<file path="src/rtl/pixel_seq_pkg.sv">
// Shared types and constants for the pixel sequencer.
package pixel_seq_pkg;

  localparam int unsigned PixW = 8;
  localparam int unsigned BlankCycDefault = 4;

  typedef enum logic [1:0] {
    StIdle,
    StActive,
    StBlank
  } seq_state_e;

  // First pixel of a frame: origin of the raster.
  function automatic logic is_frame_start(input logic [PixW-1:0] x, input logic [PixW-1:0] y);
    return (x == '0) && (y == '0);
  endfunction

  // First pixel of any line after the first.
  function automatic logic is_line_start(input logic [PixW-1:0] x, input logic [PixW-1:0] y);
    return (x == '0) && (y != '0);
  endfunction

endpackage

</file>
<file path="src/rtl/pixel_sequencer_if.sv">
// Control, pixel source and output stream signals of the pixel sequencer.
interface pixel_sequencer_if;
  import pixel_seq_pkg::*;

  logic            Start;
  logic            Abort;
  logic [PixW-1:0] Width;
  logic [PixW-1:0] Height;
  logic            SrcValid;
  logic [PixW-1:0] SrcPixel;
  logic            SrcReady;
  logic [PixW-1:0] PixelOut;
  logic            PixelValid;
  logic            FrameOut;
  logic            LineOut;
  logic            Busy;
  logic            Done;
  logic            Err;

  // Driver side: issues commands and source pixels, consumes the stream.
  modport master (
    output Start, Abort, Width, Height, SrcValid, SrcPixel,
    input  SrcReady, PixelOut, PixelValid, FrameOut, LineOut, Busy, Done, Err
  );

  // Sequencer side.
  modport slave (
    input  Start, Abort, Width, Height, SrcValid, SrcPixel,
    output SrcReady, PixelOut, PixelValid, FrameOut, LineOut, Busy, Done, Err
  );

endinterface

</file>
<file path="src/rtl/pixel_sequencer_xy_counter.sv">
// Raster position counter: x wraps at the latched width, y advances per wrap.
module xy_counter
  import pixel_seq_pkg::*;
(
  input  logic            Clk,
  input  logic            nReset,
  input  logic            step,
  input  logic            clear,
  input  logic [PixW-1:0] width,
  input  logic [PixW-1:0] height,
  output logic [PixW-1:0] x,
  output logic [PixW-1:0] y,
  output logic            line_end,
  output logic            frame_end
);

  logic [PixW-1:0] x_q;
  logic [PixW-1:0] y_q;

  assign x         = x_q;
  assign y         = y_q;
  assign line_end  = (x_q == width - PixW'(1));
  assign frame_end = line_end && (y_q == height - PixW'(1));

  // Advance one pixel per step; wrap at line end, and to the origin at frame end.
  always_ff @(posedge Clk or negedge nReset) begin
    if (!nReset) begin
      x_q <= '0;
      y_q <= '0;
    end else if (clear) begin
      x_q <= '0;
      y_q <= '0;
    end else if (step) begin
      if (line_end) begin
        x_q <= '0;
        y_q <= frame_end ? '0 : y_q + PixW'(1);
      end else begin
        x_q <= x_q + PixW'(1);
      end
    end
  end

endmodule

</file>
<file path="src/rtl/pixel_sequencer.sv">
// Pixel sequencer: pulls one frame of Width x Height pixels from a source and
// streams them to the Hough pipeline with frame/line sync flags.
// Optional inter-line blanking is compiled in with PIXEL_SEQ_BLANK_EN.
module pixel_sequencer
  import pixel_seq_pkg::*;
#(
  parameter int unsigned BLANK_CYC = BlankCycDefault
) (
  input logic              Clk,
  input logic              nReset,
  pixel_sequencer_if.slave bus
);

  seq_state_e      state_q;
  logic [PixW-1:0] width_q;
  logic [PixW-1:0] height_q;
  logic [PixW-1:0] pixel_q;
  logic            pixel_valid_q;
  logic            frame_q;
  logic            line_q;
  logic            done_q;
  logic            err_q;

  logic [PixW-1:0] x;
  logic [PixW-1:0] y;
  logic            line_end;
  logic            frame_end;

  logic            dims_ok;
  logic            start_ok;
  logic            start_bad;
  logic            abort_hit;
  logic            src_ready;
  logic            xfer;

`ifdef PIXEL_SEQ_BLANK_EN
  localparam int unsigned CntW = (BLANK_CYC > 1) ? $clog2(BLANK_CYC) : 1;
  logic [CntW-1:0] blank_cnt_q;
`else
  logic unused_cfg;
  assign unused_cfg = ^BLANK_CYC;
`endif

  // Command decode; Abort removes SrcReady in the same cycle so no transfer
  // can race it, which also gives it priority over the last-pixel transfer.
  always_comb begin
    dims_ok   = (bus.Width != '0) && (bus.Height != '0);
    start_ok  = (state_q == StIdle) && bus.Start && dims_ok;
    start_bad = (state_q == StIdle) && bus.Start && !dims_ok;
    abort_hit = (state_q != StIdle) && bus.Abort;
    src_ready = (state_q == StActive) && !bus.Abort;
    xfer      = src_ready && bus.SrcValid;
  end

  xy_counter u_xy_counter (
    .Clk       (Clk),
    .nReset    (nReset),
    .step      (xfer),
    .clear     (start_ok || abort_hit),
    .width     (width_q),
    .height    (height_q),
    .x         (x),
    .y         (y),
    .line_end  (line_end),
    .frame_end (frame_end)
  );

  // Sequencing FSM with registered stream and status outputs.
  always_ff @(posedge Clk or negedge nReset) begin
    if (!nReset) begin
      state_q       <= StIdle;
      width_q       <= '0;
      height_q      <= '0;
      pixel_q       <= '0;
      pixel_valid_q <= 1'b0;
      frame_q       <= 1'b0;
      line_q        <= 1'b0;
      done_q        <= 1'b0;
      err_q         <= 1'b0;
`ifdef PIXEL_SEQ_BLANK_EN
      blank_cnt_q   <= '0;
`endif
    end else begin
      // Stream outputs follow the transfer by one cycle; PixelOut holds otherwise.
      pixel_valid_q <= xfer;
      frame_q       <= xfer && is_frame_start(x, y);
      line_q        <= xfer && is_line_start(x, y);
      done_q        <= xfer && frame_end;
      err_q         <= start_bad;
      if (xfer) begin
        pixel_q <= bus.SrcPixel;
      end

      unique case (state_q)
        StIdle: begin
          if (start_ok) begin
            width_q  <= bus.Width;
            height_q <= bus.Height;
            state_q  <= StActive;
          end
        end
        StActive: begin
          if (abort_hit) begin
            state_q <= StIdle;
          end else if (xfer && frame_end) begin
            state_q <= StIdle;
          end else if (xfer && line_end) begin
`ifdef PIXEL_SEQ_BLANK_EN
            if (BLANK_CYC != 0) begin
              state_q     <= StBlank;
              blank_cnt_q <= CntW'(BLANK_CYC - 1);
            end
`endif
          end
        end
        StBlank: begin
`ifdef PIXEL_SEQ_BLANK_EN
          if (abort_hit) begin
            state_q <= StIdle;
          end else if (blank_cnt_q == '0) begin
            state_q <= StActive;
          end else begin
            blank_cnt_q <= blank_cnt_q - CntW'(1);
          end
`else
          state_q <= StIdle;
`endif
        end
        default: state_q <= StIdle;
      endcase
    end
  end

  assign bus.SrcReady   = src_ready;
  assign bus.PixelOut   = pixel_q;
  assign bus.PixelValid = pixel_valid_q;
  assign bus.FrameOut   = frame_q;
  assign bus.LineOut    = line_q;
  assign bus.Busy       = (state_q != StIdle);
  assign bus.Done       = done_q;
  assign bus.Err        = err_q;

endmodule

</file>
<file path="src/flat_wrapper.sv">
// flat-port wrapper written by rule: the top's interface ports become plain ports
module pixel_sequencer_flat import pixel_seq_pkg::*;
#(
  parameter int unsigned BLANK_CYC = BlankCycDefault
)
  (Clk, nReset, bus_Start, bus_Abort, bus_Width, bus_Height, bus_SrcValid, bus_SrcPixel, bus_SrcReady, bus_PixelOut, bus_PixelValid, bus_FrameOut, bus_LineOut, bus_Busy, bus_Done, bus_Err);
  pixel_sequencer_if bus_i ();
  input logic Clk;
  input logic nReset;
  input wire logic [$bits(bus_i.Start)-1:0] bus_Start;
  input wire logic [$bits(bus_i.Abort)-1:0] bus_Abort;
  input wire logic [$bits(bus_i.Width)-1:0] bus_Width;
  input wire logic [$bits(bus_i.Height)-1:0] bus_Height;
  input wire logic [$bits(bus_i.SrcValid)-1:0] bus_SrcValid;
  input wire logic [$bits(bus_i.SrcPixel)-1:0] bus_SrcPixel;
  output wire logic [$bits(bus_i.SrcReady)-1:0] bus_SrcReady;
  output wire logic [$bits(bus_i.PixelOut)-1:0] bus_PixelOut;
  output wire logic [$bits(bus_i.PixelValid)-1:0] bus_PixelValid;
  output wire logic [$bits(bus_i.FrameOut)-1:0] bus_FrameOut;
  output wire logic [$bits(bus_i.LineOut)-1:0] bus_LineOut;
  output wire logic [$bits(bus_i.Busy)-1:0] bus_Busy;
  output wire logic [$bits(bus_i.Done)-1:0] bus_Done;
  output wire logic [$bits(bus_i.Err)-1:0] bus_Err;
  assign bus_i.Start = bus_Start;
  assign bus_i.Abort = bus_Abort;
  assign bus_i.Width = bus_Width;
  assign bus_i.Height = bus_Height;
  assign bus_i.SrcValid = bus_SrcValid;
  assign bus_i.SrcPixel = bus_SrcPixel;
  assign bus_SrcReady = bus_i.SrcReady;
  assign bus_PixelOut = bus_i.PixelOut;
  assign bus_PixelValid = bus_i.PixelValid;
  assign bus_FrameOut = bus_i.FrameOut;
  assign bus_LineOut = bus_i.LineOut;
  assign bus_Busy = bus_i.Busy;
  assign bus_Done = bus_i.Done;
  assign bus_Err = bus_i.Err;
  pixel_sequencer #(.BLANK_CYC(BLANK_CYC)) u_core (.Clk(Clk), .nReset(nReset), .bus(bus_i));
endmodule
</file>
<file path="config.mk">
export PLATFORM = ihp-sg13g2
export DESIGN_NAME = pixel_sequencer_flat
export DESIGN_NICKNAME = d
export VERILOG_FILES = /design/src/rtl/pixel_seq_pkg.sv /design/src/rtl/pixel_sequencer_if.sv /design/src/rtl/pixel_sequencer_xy_counter.sv /design/src/rtl/pixel_sequencer.sv /design/src/flat_wrapper.sv
export SDC_FILE = /design/constraint.sdc
export NUM_CORES = 1
export LEC_CHECK = 0
export BUFFER_PORTS_ARGS = -buffer_cell sg13g2_buf_2
export CORE_MARGIN = 20
export CORE_UTILIZATION = 62
export CTS_BUF_LIST = sg13g2_buf_8
export CTS_CLUSTER_SIZE = 8
export DETAILED_ROUTE_END_ITERATION = 8
export PLACE_DENSITY = 0.89
export SLEW_MARGIN = 10
export SYNTH_ARGS = -nofsm -noshare
export SYNTH_HDL_FRONTEND = slang
export SYNTH_SLANG_ARGS = --single-unit
</file>
<file path="constraint.sdc">
create_clock -name Clk -period 2.4 [get_ports Clk]
set_clock_uncertainty 0.15 [all_clocks]
set_input_delay 0.36 -clock Clk [delete_from_list [all_inputs] [get_ports Clk]]
set_output_delay 0.36 -clock Clk [all_outputs]
set_load 0.02 [all_outputs]
</file>
==> results of run 1 <==
## final cells by class
cell class / count / area share (%)
timing repair buffer: 56 / 9.60
multi-input combinational: 181 / 40.1
clock buffer: 9 / 4.19
inverter: 13 / 1.40
clock inverter: 2 / 0.215
sequential: 46 / 44.5
## worst max-delay path: stages, from the launching register on
cell,delay [ns]
dfrbpq_1,0.22
or4_1,0.26
nor3_2,0.11
o21ai_1,0.09
a221oi_1,0.36
a21oi_2,0.17
buf_1,0.18
or3_1,0.17
a21oi_1,0.07
## metrics by stage
step / power (uW) / instance area, um^2 / hold slack [ns]
floorplan: 1430 / 4430 / 0.157
global placement: 1520 / 4840 / 0.161
detailed placement: 1540 / 4840 / 0.163
CTS: 2000 / 5070 / 0.174
global route: 2060 / 5070 / 0.180
finish: 1990 / 5070 / 0.170
## placed cells by master, fill, tap and decap left out, types with 5 or more instances in the layout
cell type | netlist | final
a21o_1 | 5 | 5
a21oi_1 | 16 | 16
or3_1 | 6 | 6
nor4_1 | 12 | 12
inv_1 | 13 | 15
xnor2_1 | 8 | 8
xor2_1 | 8 | 8
buf_2 | 1 | 44
buf_1 | 7 | 12
buf_8 | 0 | 9
nor2_1 | 12 | 12
o21ai_1 | 19 | 19
nand2b_1 | 11 | 11
dfrbpq_1 | 46 | 46
mux2_1 | 20 | 20
nand2_1 | 16 | 16
nor3_1 | 5 | 5
## flip-flops by register name, summed over array words and instances, names as in the netlist, 8 cells and up
register               flops
u_core.u_xy_counter.y      8
u_core.u_xy_counter.x      8
u_core.width_q             8
u_core.height_q            8
u_core.bus.PixelOut        8
## routing by layer
metal,track usage [%],up-vias
Metal5,0,-
Metal2,16.7,859
Metal3,11.4,47
Metal4,0,0
Metal1,-,1043
## worst max-delay path by stage
stage / end / cells past startpoint
4_1_cts: u_core.u_xy_counter.y[2]$_DFFE_PN0P_ / 7
2_1_floorplan: u_core.u_xy_counter.x[7]$_DFFE_PN0P_ / 8
6_report: u_core.u_xy_counter.y[3]$_DFFE_PN0P_ / 8
3_3_place_gp: u_core.u_xy_counter.x[7]$_DFFE_PN0P_ / 8
5_1_grt: u_core.u_xy_counter.y[2]$_DFFE_PN0P_ / 7
3_5_place_dp: u_core.u_xy_counter.x[7]$_DFFE_PN0P_ / 8
## power by group through the flow
stage,Sequential (uW),Combinational (uW),Clock (uW)
after global placement,1230,290,0
after detailed placement,1240,299,0
final,1230,300,459
after global routing,1240,330,494
after CTS,1230,302,472
after floorplan,1250,180,0
## cells by family after synthesis
| kind of cell | Yosys count | synth area share [%] |
|---|---|---|
| flip-flops | 46 | 50.8 |
| multiplexers | 21 | 8.64 |
| buffers and inverters | 22 | 3.27 |
| AO/OA/AOI/OAI | 49 | 11.2 |
| AND/OR/NAND/NOR | 95 | 20.8 |
| XOR/XNOR | 16 | 5.24 |
==> impl_results.md, run 1 <==
- Initial Util: 66.5%
- Status: finished, final reports clean
- Synth cell types: 31
- Tmin final: just under 2 ns
- H-Tree Depth: 3
- Metal3 wire length: about 3.6 mm
- Largest net degree at the start of global routing: 9
- Clock share of power: a little under a quarter
- Peak Freq: roughly 520 MHz
- Core area: about 6700 um^2
- N_taps: 0
- Number of global-route vias before repair: ~2.0k
- Fill cells: ~270
- Setup CP Type: reg2reg
- Final hold violations: 0
- Post-synth net total: 278
- Die ar.: 15,500 um^2
- IR drop worst, VDD: ~4.0 mV
- Worst Tran Pin Value: 0.437 ns
- Comb pwr share: 15.1%
- Post-DRT Antenna Nets: 0
- Cts hold-fix bufs: 0
- IO Count: 44
- Post-CTS Resized: 0
- Dpl cells: roughly 300
- Area of the multi-input gates: 2030 um^2
- CTS tree: done
- Max-slew violations: 0
- Area Growth Syn to Fin: 14.3%
- Ranking of synthesized cells by area: dfrbpq_1, mux2_1, o21ai_1
- Layout Cells excl Fill: roughly 310
- Initial antenna violation count: 0
- CP Launch Point: u_core.width_q[2]$_DFFE_PN0P_
- HP Class: reg2reg
- Flop2flop setup slack: approximately 0.48 ns
- Worst-path clk slew: 0.03 ns
- Power Internal: around 1600 uW
- Final Core Density: between 70% and 80%
- Worst EP arrival: ~1.8 ns
- Root Driver: buf_8
- Share of layout cells above drive strength 1: a little under a fifth
- Synth top area share: between 50% and 60%
- Sw Pwr: roughly 400 uW
- Syn. warnings: 1
- WL/cell: 24.5 um
- Switching share of power: roughly 20%
- Critical Path Start Type: flop
- Setup WS pre-CTS: 0.407 ns
- Rel. slew slack: 82.6%
- DR pass1 iterations: 4
- Die span in y: 125 um
- Routed wire length: 7.51 mm
- Via count: 1,949
- Post CTS Setup Buffer Count: 0
- Worst hold endpoint: u_core.bus.PixelOut[0]$_DFFE_PN0P_
- Worst Path Required: roughly 2.3 ns
- Reg power frac: 61.8%
- GP Congestion: around 0.54
- DR WL Metal4: roughly 250 um
- Endpoints failing setup: 0
- Final WS setup: 0.478 ns
- Port Buffers: 43
- Max-fanout violation count: 0
- DRT Metal2 WL: between 3 and 4 mm
- Synthesized flop and latch total: 46
- DP HPWL: 5.92 mm
- Hold Crit Start: u_core.bus.PixelOut[0]$_DFFE_PN0P_
- Layout Nets: between 300 and 400
- Mean Syn Cell Area: 17.8 um^2
- Num rows: 21
- Top layer in use: Metal4
- Worst-skew pair later-pin latency: about 0.17 ns
- Top cells by count, synth: dfrbpq_1, mux2_1, o21ai_1
- Main synth FF type: dfrbpq_1
- Initial DRC Count: between 100 and 150
- Mapped Cells: between 200 and 250
- Worst-path fanout max: 8
- Static Leak: 0.135 uW
- Bufs on Longest Clock Path: 2
- Sequential cell area: approximately 2300 um^2
- R2R Path Start: u_core.width_q[2]$_DFFE_PN0P_
- Most frequent cell after synthesis: dfrbpq_1
- Global-route wire length before repair: roughly 12 mm
- Die X: 125 um
- DRC: 0
- Pwr dens: around 400 nW/um^2
- Fin Setup TNS: 0 ns
- R2R cell count: 8
- Gr usage total: 6.86%
- # diodes: 0
- CP Capture Type: flop
- Remaining Overflow, GRT: 0
- Fin crit share: between 80% and 90%
- Hold Path Stages: 1
- Max cap viols: 0
- Area leader, netlist: dfrbpq_1
- Mapped cell area: around 4400 um^2
- DR vias/cell: about 6.3
- RSZ-0062 raised after global routing: no
- Num CTS Buffers: 9
- Seq/Total Area, Yosys: about 51%
- Worst r2r dst: u_core.u_xy_counter.y[3]$_DFFE_PN0P_
- Sinks on Clock Net: 46
(Power assumes the default switching activity.)
==> run 2, diff against run 1 <==
Settings changed: CORE_UTILIZATION 62 to 58, PLACE_DENSITY 0.89 to 0.84.
Clock period 2.4 ns to 1.93 ns, I/O delays scaled along.
==> run 2 against run 1 <==
Against the previous run:
- combinational power rose by 25%
- cell count grew 1.6%
- global-route usage shrank 0.58 points
- sequential share of layout area decreased by 0.32 points
- count of clock-buffer cells in the layout is the same
- flip-flop and latch count is the same
- clock power up 23%
- total power rose by 24%
- critical path type unchanged
- largest cell class unchanged
==> impl_results.md, run 2 (synthesis results as in run 1) <==
- Status: finished, final reports clean
- Routed wire length: 7.20 mm (-4.2%)
- Cts hold-fix bufs: 0 (unchanged)
- Most frequent cells in the layout: dfrbpq_1, buf_2, mux2_1, o21ai_1, buf_1
- Max-slew violations: 0 (unchanged)
- Pwr dens: 484 nW/um^2 (+23%)
- Worst-path fanout max: 7 (-1)
- DR pass1 iterations: 4 (unchanged)
- # diodes: 0 (unchanged)
- Remaining Overflow, GRT: 0 (unchanged)
- Gr usage total: 6.28% (-0.58 points)
- GP Congestion: 0.533 (-1.6%)
- Die span in y: 127 um (+2.3%)
- Number of global-route vias before repair: 1,896 (-2.8%)
- Fin Setup TNS: 0 ns (unchanged)
- Final hold violations: 0 (unchanged)
- Layout Nets: 341 (+1.5%)
- Sequential cell area: 2250 um^2 (unchanged)
- N_taps: 0 (unchanged)
- Max cap viols: 0 (unchanged)
- Area Growth Syn to Fin: 15.1%
- CTS tree: done
- Num rows: 22 (+4.8%)
- DP HPWL: 5.78 mm (-2.2%)
- Worst Tran Pin Value: 0.310 ns (-0.127 ns)
- Bufs on Longest Clock Path: 2 (unchanged)
- Endpoints failing setup: 0 (unchanged)
- Initial DRC Count: 101 (-29%)
- Fin crit share: 91.9% (+12 points)
- Rel. slew slack: 87.6% (+5.1 points)
- Final Core Density: 70.6% (-5.4 points)
- Top layer in use: Metal4
- DRT Metal2 WL: 3.57 mm (-2.8%)
- Critical Path Start Type: flop
- Root Driver: buf_8
- Fill cells: 328 (+24%)
- Port Buffers: 43 (unchanged)
- H-Tree Depth: 3 (unchanged)
- Post CTS Setup Buffer Count: 0 (unchanged)
- Share of layout cells above drive strength 1: 17.9% (-0.29 points)
- Minimum hold slack: 0.133 ns (-0.0375 ns)
- Worst Path Required: 1.83 ns (-0.46 ns)
- Sinks on Clock Net: 46 (unchanged)
- Die ar.: 16,200 um^2 (+4.7%)
- Tmin final: 1.77 ns (-0.149 ns)
- Dpl cells: 300 (+1.4%)
- DR WL Metal4: 118 um (-54%)
- Die X: 127 um (+2.3%)
- WL/cell: 23.1 um (-5.7%)
- Metal3 wire length: 3.51 mm (-2.1%)
- Num CTS Buffers: 9 (unchanged)
- Worst EP arrival: 1.67 ns (-0.14 ns)
- Final Instance Area: 5100 um^2 (+0.72%)
- Peak Freq: 564 MHz (+8.4%)
- Global-route wire length before repair: 11.2 mm (-6.7%)
- Worst-skew pair later-pin latency: 0.17 ns (about the same)
- Max-fanout violation count: 0 (unchanged)
- Static Leak: 0.166 uW (+23%)
- Initial antenna violation count: 0 (unchanged)
- Post-DRT Antenna Nets: 0 (unchanged)
- HP Class: in2reg
- Placed inst area: 4870 um^2 (+0.56%)
- Most common cell after layout, fill and taps aside: dfrbpq_1
- Area of the multi-input gates: 2030 um^2 (unchanged)
- DRC: 0 (unchanged)
- IO Count: 44 (unchanged)
- IR drop worst, VDD: 6.69 mV (+69%)
- CP Capture Type: flop
- Initial Util: 61.4% (-5.1 points)
- RSZ-0062 raised after global routing: no
- Core area: 7220 um^2 (+8.4%)
- Via count: 1,905 (-2.3%)
- Largest net degree at the start of global routing: 9 (unchanged)
- Worst-path clk slew: 0.03 ns (about the same)
- DR vias/cell: 6.11 (-3.8%)
- Post-CTS Resized: 0 (unchanged)
- Setup CP Type: reg2reg
- Layout Cells excl Fill: 312 (+1.6%)
-- run 2: cell types whose count changed in the layout (fill, tap and decap cells not counted) --
cell / delta
buf_1: +5
-- run 2: cell type report --
type	instances	area share [%]
inverter	13	1.39
timing repair buffer	61	10.2
sequential	46	44.2
clock buffer	9	4.16
multi-input combinational	181	39.9
clock inverter	2	0.213
-- run 2: report_power, final --
| group | switching (uW) | total (uW) | internal, uW |
|---|---|---|---|
| sequential | 74.2 | 1530 | 1450 |
| clock | 221 | 566 | 345 |
| combinational | 186 | 375 | 189 |
-- run 2: per-stage QoR --
stage / total power (uW) / setup slack, ns
5_1_grt: 2560 / 0.00753
4_1_cts: 2480 / 0.113
3_5_place_dp: 1910 / 0.128
6_report: 2470 / 0.157
3_3_place_gp: 1890 / 0.158
2_1_floorplan: 1780 / 0.336
-- run 2: routing by layer --
metal / vias to the layer above / global-route usage (%)
Metal1: 1053 / -
Metal2: 826 / 14.4
Metal3: 26 / 11.1
Metal4: 0 / 0
Metal5: - / 0
-- run 2: path summary, 6_finish.rpt --
| check | slack [ns] | cells past startpoint | end | startpoint |
|---|---|---|---|---|
| max | 0.16 | 9 | u_core.u_xy_counter.y[4]$_DFFE_PN0P_ | u_core.width_q[2]$_DFFE_PN0P_ |
| min | 0.13 | 3 | u_core.width_q[1]$_DFFE_PN0P_ | bus_Width[1] |
| max reg2reg | 0.16 | 9 | u_core.u_xy_counter.y[4]$_DFFE_PN0P_ | u_core.width_q[2]$_DFFE_PN0P_ |
| min reg2reg | 0.17 | 1 | u_core.bus.PixelOut[5]$_DFFE_PN0P_ | u_core.bus.PixelOut[5]$_DFFE_PN0P_ |
| max in group asynchronous | 0.99 | 3 | u_core.width_q[7]$_DFFE_PN0P_ | nReset |
| min in group asynchronous | 0.14 | 1 | u_core.bus.LineOut$_DFF_PN0_ | nReset |
-- run 2: critical path, stage by stage, from the launching register on --
cell	delay, ns
dfrbpq_1	0.22
or4_1	0.26
nor3_2	0.10
o21ai_1	0.06
a221oi_1	0.18
buf_1	0.17
a21oi_2	0.13
buf_1	0.14
or3_1	0.16
a21oi_1	0.07
==> run 3, diff against run 2 <==
Settings changed: CORE_UTILIZATION 58 to 62, PLACE_DENSITY 0.84 to 0.89.
Clock period 1.93 ns to 2.1 ns, I/O delays scaled along.
==> run 3 against run 2 <==
Against the previous run:
- core utilization rose by 5.7 points
- non-clock buffer count fell by 2
- sequential power is 8% lower
- worst hold slack gained 0.030 ns
- first-iteration DRC count is 2.0% lower
- flip-flop and latch count unchanged
- count of clock-buffer cells in the layout unchanged
- via count up 3.4%
- routed wire length rose by 0.31%
==> impl_results.md, run 3 (synthesis results as in run 1) <==
- Root Driver: buf_8
- HP Class: in2reg
- Power Internal: 1830 uW (-8.2%)
- Reg power frac: 62.0% (about the same)
- Switching share of power: 19.5% (about the same)
- Initial DRC Count: 99 (-2.0%)
- IO Count: 44 (unchanged)
- Share of layout cells above drive strength 1: 18.1% (+0.12 points)
- Final Core Density: 76.3% (+5.7 points)
- Initial Util: 66.5% (+5.1 points)
- H-Tree Depth: 3 (unchanged)
- Worst Tran Pin Value: 0.420 ns (+0.110 ns)
- Num rows: 21 (-4.5%)
- DR WL Metal4: 184 um (+56%)
- Sinks on Clock Net: 46 (unchanged)
- Routed wire length: 7.22 mm (+0.31%)
- Bufs on Longest Clock Path: 2 (unchanged)
- DRC: 0 (unchanged)
- Die X: 125 um (-2.2%)
- N_taps: 0 (unchanged)
- Max-slew violations: 0 (unchanged)
- Fin Setup TNS: 0 ns (unchanged)
- Final Power: 2270 uW (-8.2%)
- Layout Nets: 339 (-0.59%)
- Status: finished, final reports clean
- Fin crit share: 89.9% (-2.0 points)
- DR pass1 iterations: 4 (unchanged)
- Static Leak: 0.132 uW (-20%)
- Fill cells: 275 (-16%)
- Cts hold-fix bufs: 0 (unchanged)
- Sequential cell area: 2250 um^2 (unchanged)
- RSZ-0062 raised after global routing: no
- Comb pwr share: 15.0% (-0.2 points)
- Tmin final: 1.89 ns (+0.114 ns)
- Rel. slew slack: 83.2% (-4.4 points)
- Max-fanout violation count: 0 (unchanged)
- Most frequent cells in the layout: dfrbpq_1, buf_2, mux2_1, o21ai_1
- Max cap viols: 0 (unchanged)
- Peak Freq: 530 MHz (-6.0%)
- Initial antenna violation count: 0 (unchanged)
- Core area: 6670 um^2 (-7.7%)
- DR vias/cell: 6.35 (+4.0%)
- Endpoints failing setup: 0 (unchanged)
- Port Buffers: 43 (unchanged)
- Post-DRT Antenna Nets: 0 (unchanged)
- Global-route wire length before repair: 11.7 mm (+3.8%)
- DP HPWL: 5.80 mm (+0.21%)
- Sw Pwr: 441 uW (-8.2%)
- Clock share of power: 23.0% (about the same)
- Number of global-route vias before repair: 1,923 (+1.4%)
- Num CTS Buffers: 9 (unchanged)
- Area of the multi-input gates: 2030 um^2 (unchanged)
- Area Growth Syn to Fin: 14.8%
- Die span in y: 125 um (-2.2%)
- DRT Metal2 WL: 3.50 mm (-2.0%)
- # diodes: 0 (unchanged)
- Remaining Overflow, GRT: 0 (unchanged)
- Die ar.: 15,500 um^2 (-4.4%)
- Worst EP arrival: 1.77 ns (+0.10 ns)
- Largest net degree at the start of global routing: 9 (unchanged)
- Worst Path Required: 1.99 ns (+0.16 ns)
- Gr usage total: 6.56% (+0.28 points)
- CP Capture Type: flop
- Worst-skew pair later-pin latency: 0.17 ns (about the same)
- Final hold violations: 0 (unchanged)
- Setup CP Type: reg2reg
- Most common cell after layout, fill and taps aside: dfrbpq_1
- Worst-path clk slew: 0.03 ns (about the same)
- CTS tree: done
- Post CTS Setup Buffer Count: 0 (unchanged)
- WL/cell: 23.3 um (+0.95%)
- Via count: 1,969 (+3.4%)
- GP Congestion: 0.538 (+1.1%)
- Metal3 wire length: 3.54 mm (+0.83%)
- Worst-path fanout max: 6 (-1)
- Post-CTS Resized: 0 (unchanged)
- IR drop worst, VDD: 5.43 mV (-19%)
- Critical Path Start Type: flop
- Pwr dens: 446 nW/um^2 (-7.9%)
==> run 3: layout make-up <==
class	count	share of cell area (%)
flip-flops and latches	46	44.3
repair buffers	59	9.98
clock inverters	2	0.214
inverters	13	1.39
clock buffers	9	4.17
multi-input cells	181	40.0
==> run 3: per-stage QoR <==
step                      worst slack, ns  area, um^2  hold slack, ns  instances
after floorplan                     0.506        4430           0.157        249
after global placement              0.282        4870           0.160        299
after detailed placement            0.214        4870           0.160        299
after CTS                           0.217        5090           0.153        310
after global routing               0.0993        5090           0.150        310
final                               0.213        5090           0.163        310
==> run 3: critical path, stage by stage, from the launching register on <==
cell      delay, ns
dfrbpq_1       0.22
or4_1          0.28
xnor2_1        0.12
or4_1          0.21
a221oi_1       0.16
nand4_1        0.22
a22oi_1        0.30
a21oi_1        0.09
==> run 3: metal layers <==
| metal | vias to the layer above | track usage (%) | share of wire (%) |
|---|---|---|---|
| Metal1 | 1050 | - | - |
| Metal2 | 881 | 15.5 | 48 |
| Metal3 | 38 | 11.2 | 49 |
| Metal4 | 0 | 0 | 2.5 |
| Metal5 | - | 0 | 0 |
==> run 3: power by group through the flow <==
| stage | Sequential [uW] | Combinational, uW | Clock (uW) |
|---|---|---|---|
| final | 1410 | 340 | 522 |
| after global routing | 1420 | 373 | 562 |
| after CTS | 1410 | 342 | 535 |
| after detailed placement | 1410 | 340 | 0 |
| after global placement | 1410 | 333 | 0 |
| after floorplan | 1430 | 206 | 0 |
==> run 3: path summary, 6_finish.rpt <==
kind / start / to / slack, ns / cells after the start
setup / recovery: u_core.height_q[0]$_DFFE_PN0P_ / u_core.u_xy_counter.y[2]$_DFFE_PN0P_ / 0.21 / 7
hold / removal: bus_Width[1] / u_core.width_q[1]$_DFFE_PN0P_ / 0.16 / 3
setup reg to reg: u_core.height_q[0]$_DFFE_PN0P_ / u_core.u_xy_counter.y[2]$_DFFE_PN0P_ / 0.21 / 7
hold reg to reg: u_core.bus.PixelOut[3]$_DFFE_PN0P_ / u_core.bus.PixelOut[3]$_DFFE_PN0P_ / 0.17 / 1
max in group asynchronous: nReset / u_core.u_xy_counter.y[0]$_DFFE_PN0P_ / 1.06 / 3
min in group asynchronous: nReset / u_core.bus.PixelOut[0]$_DFFE_PN0P_ / 0.20 / 1
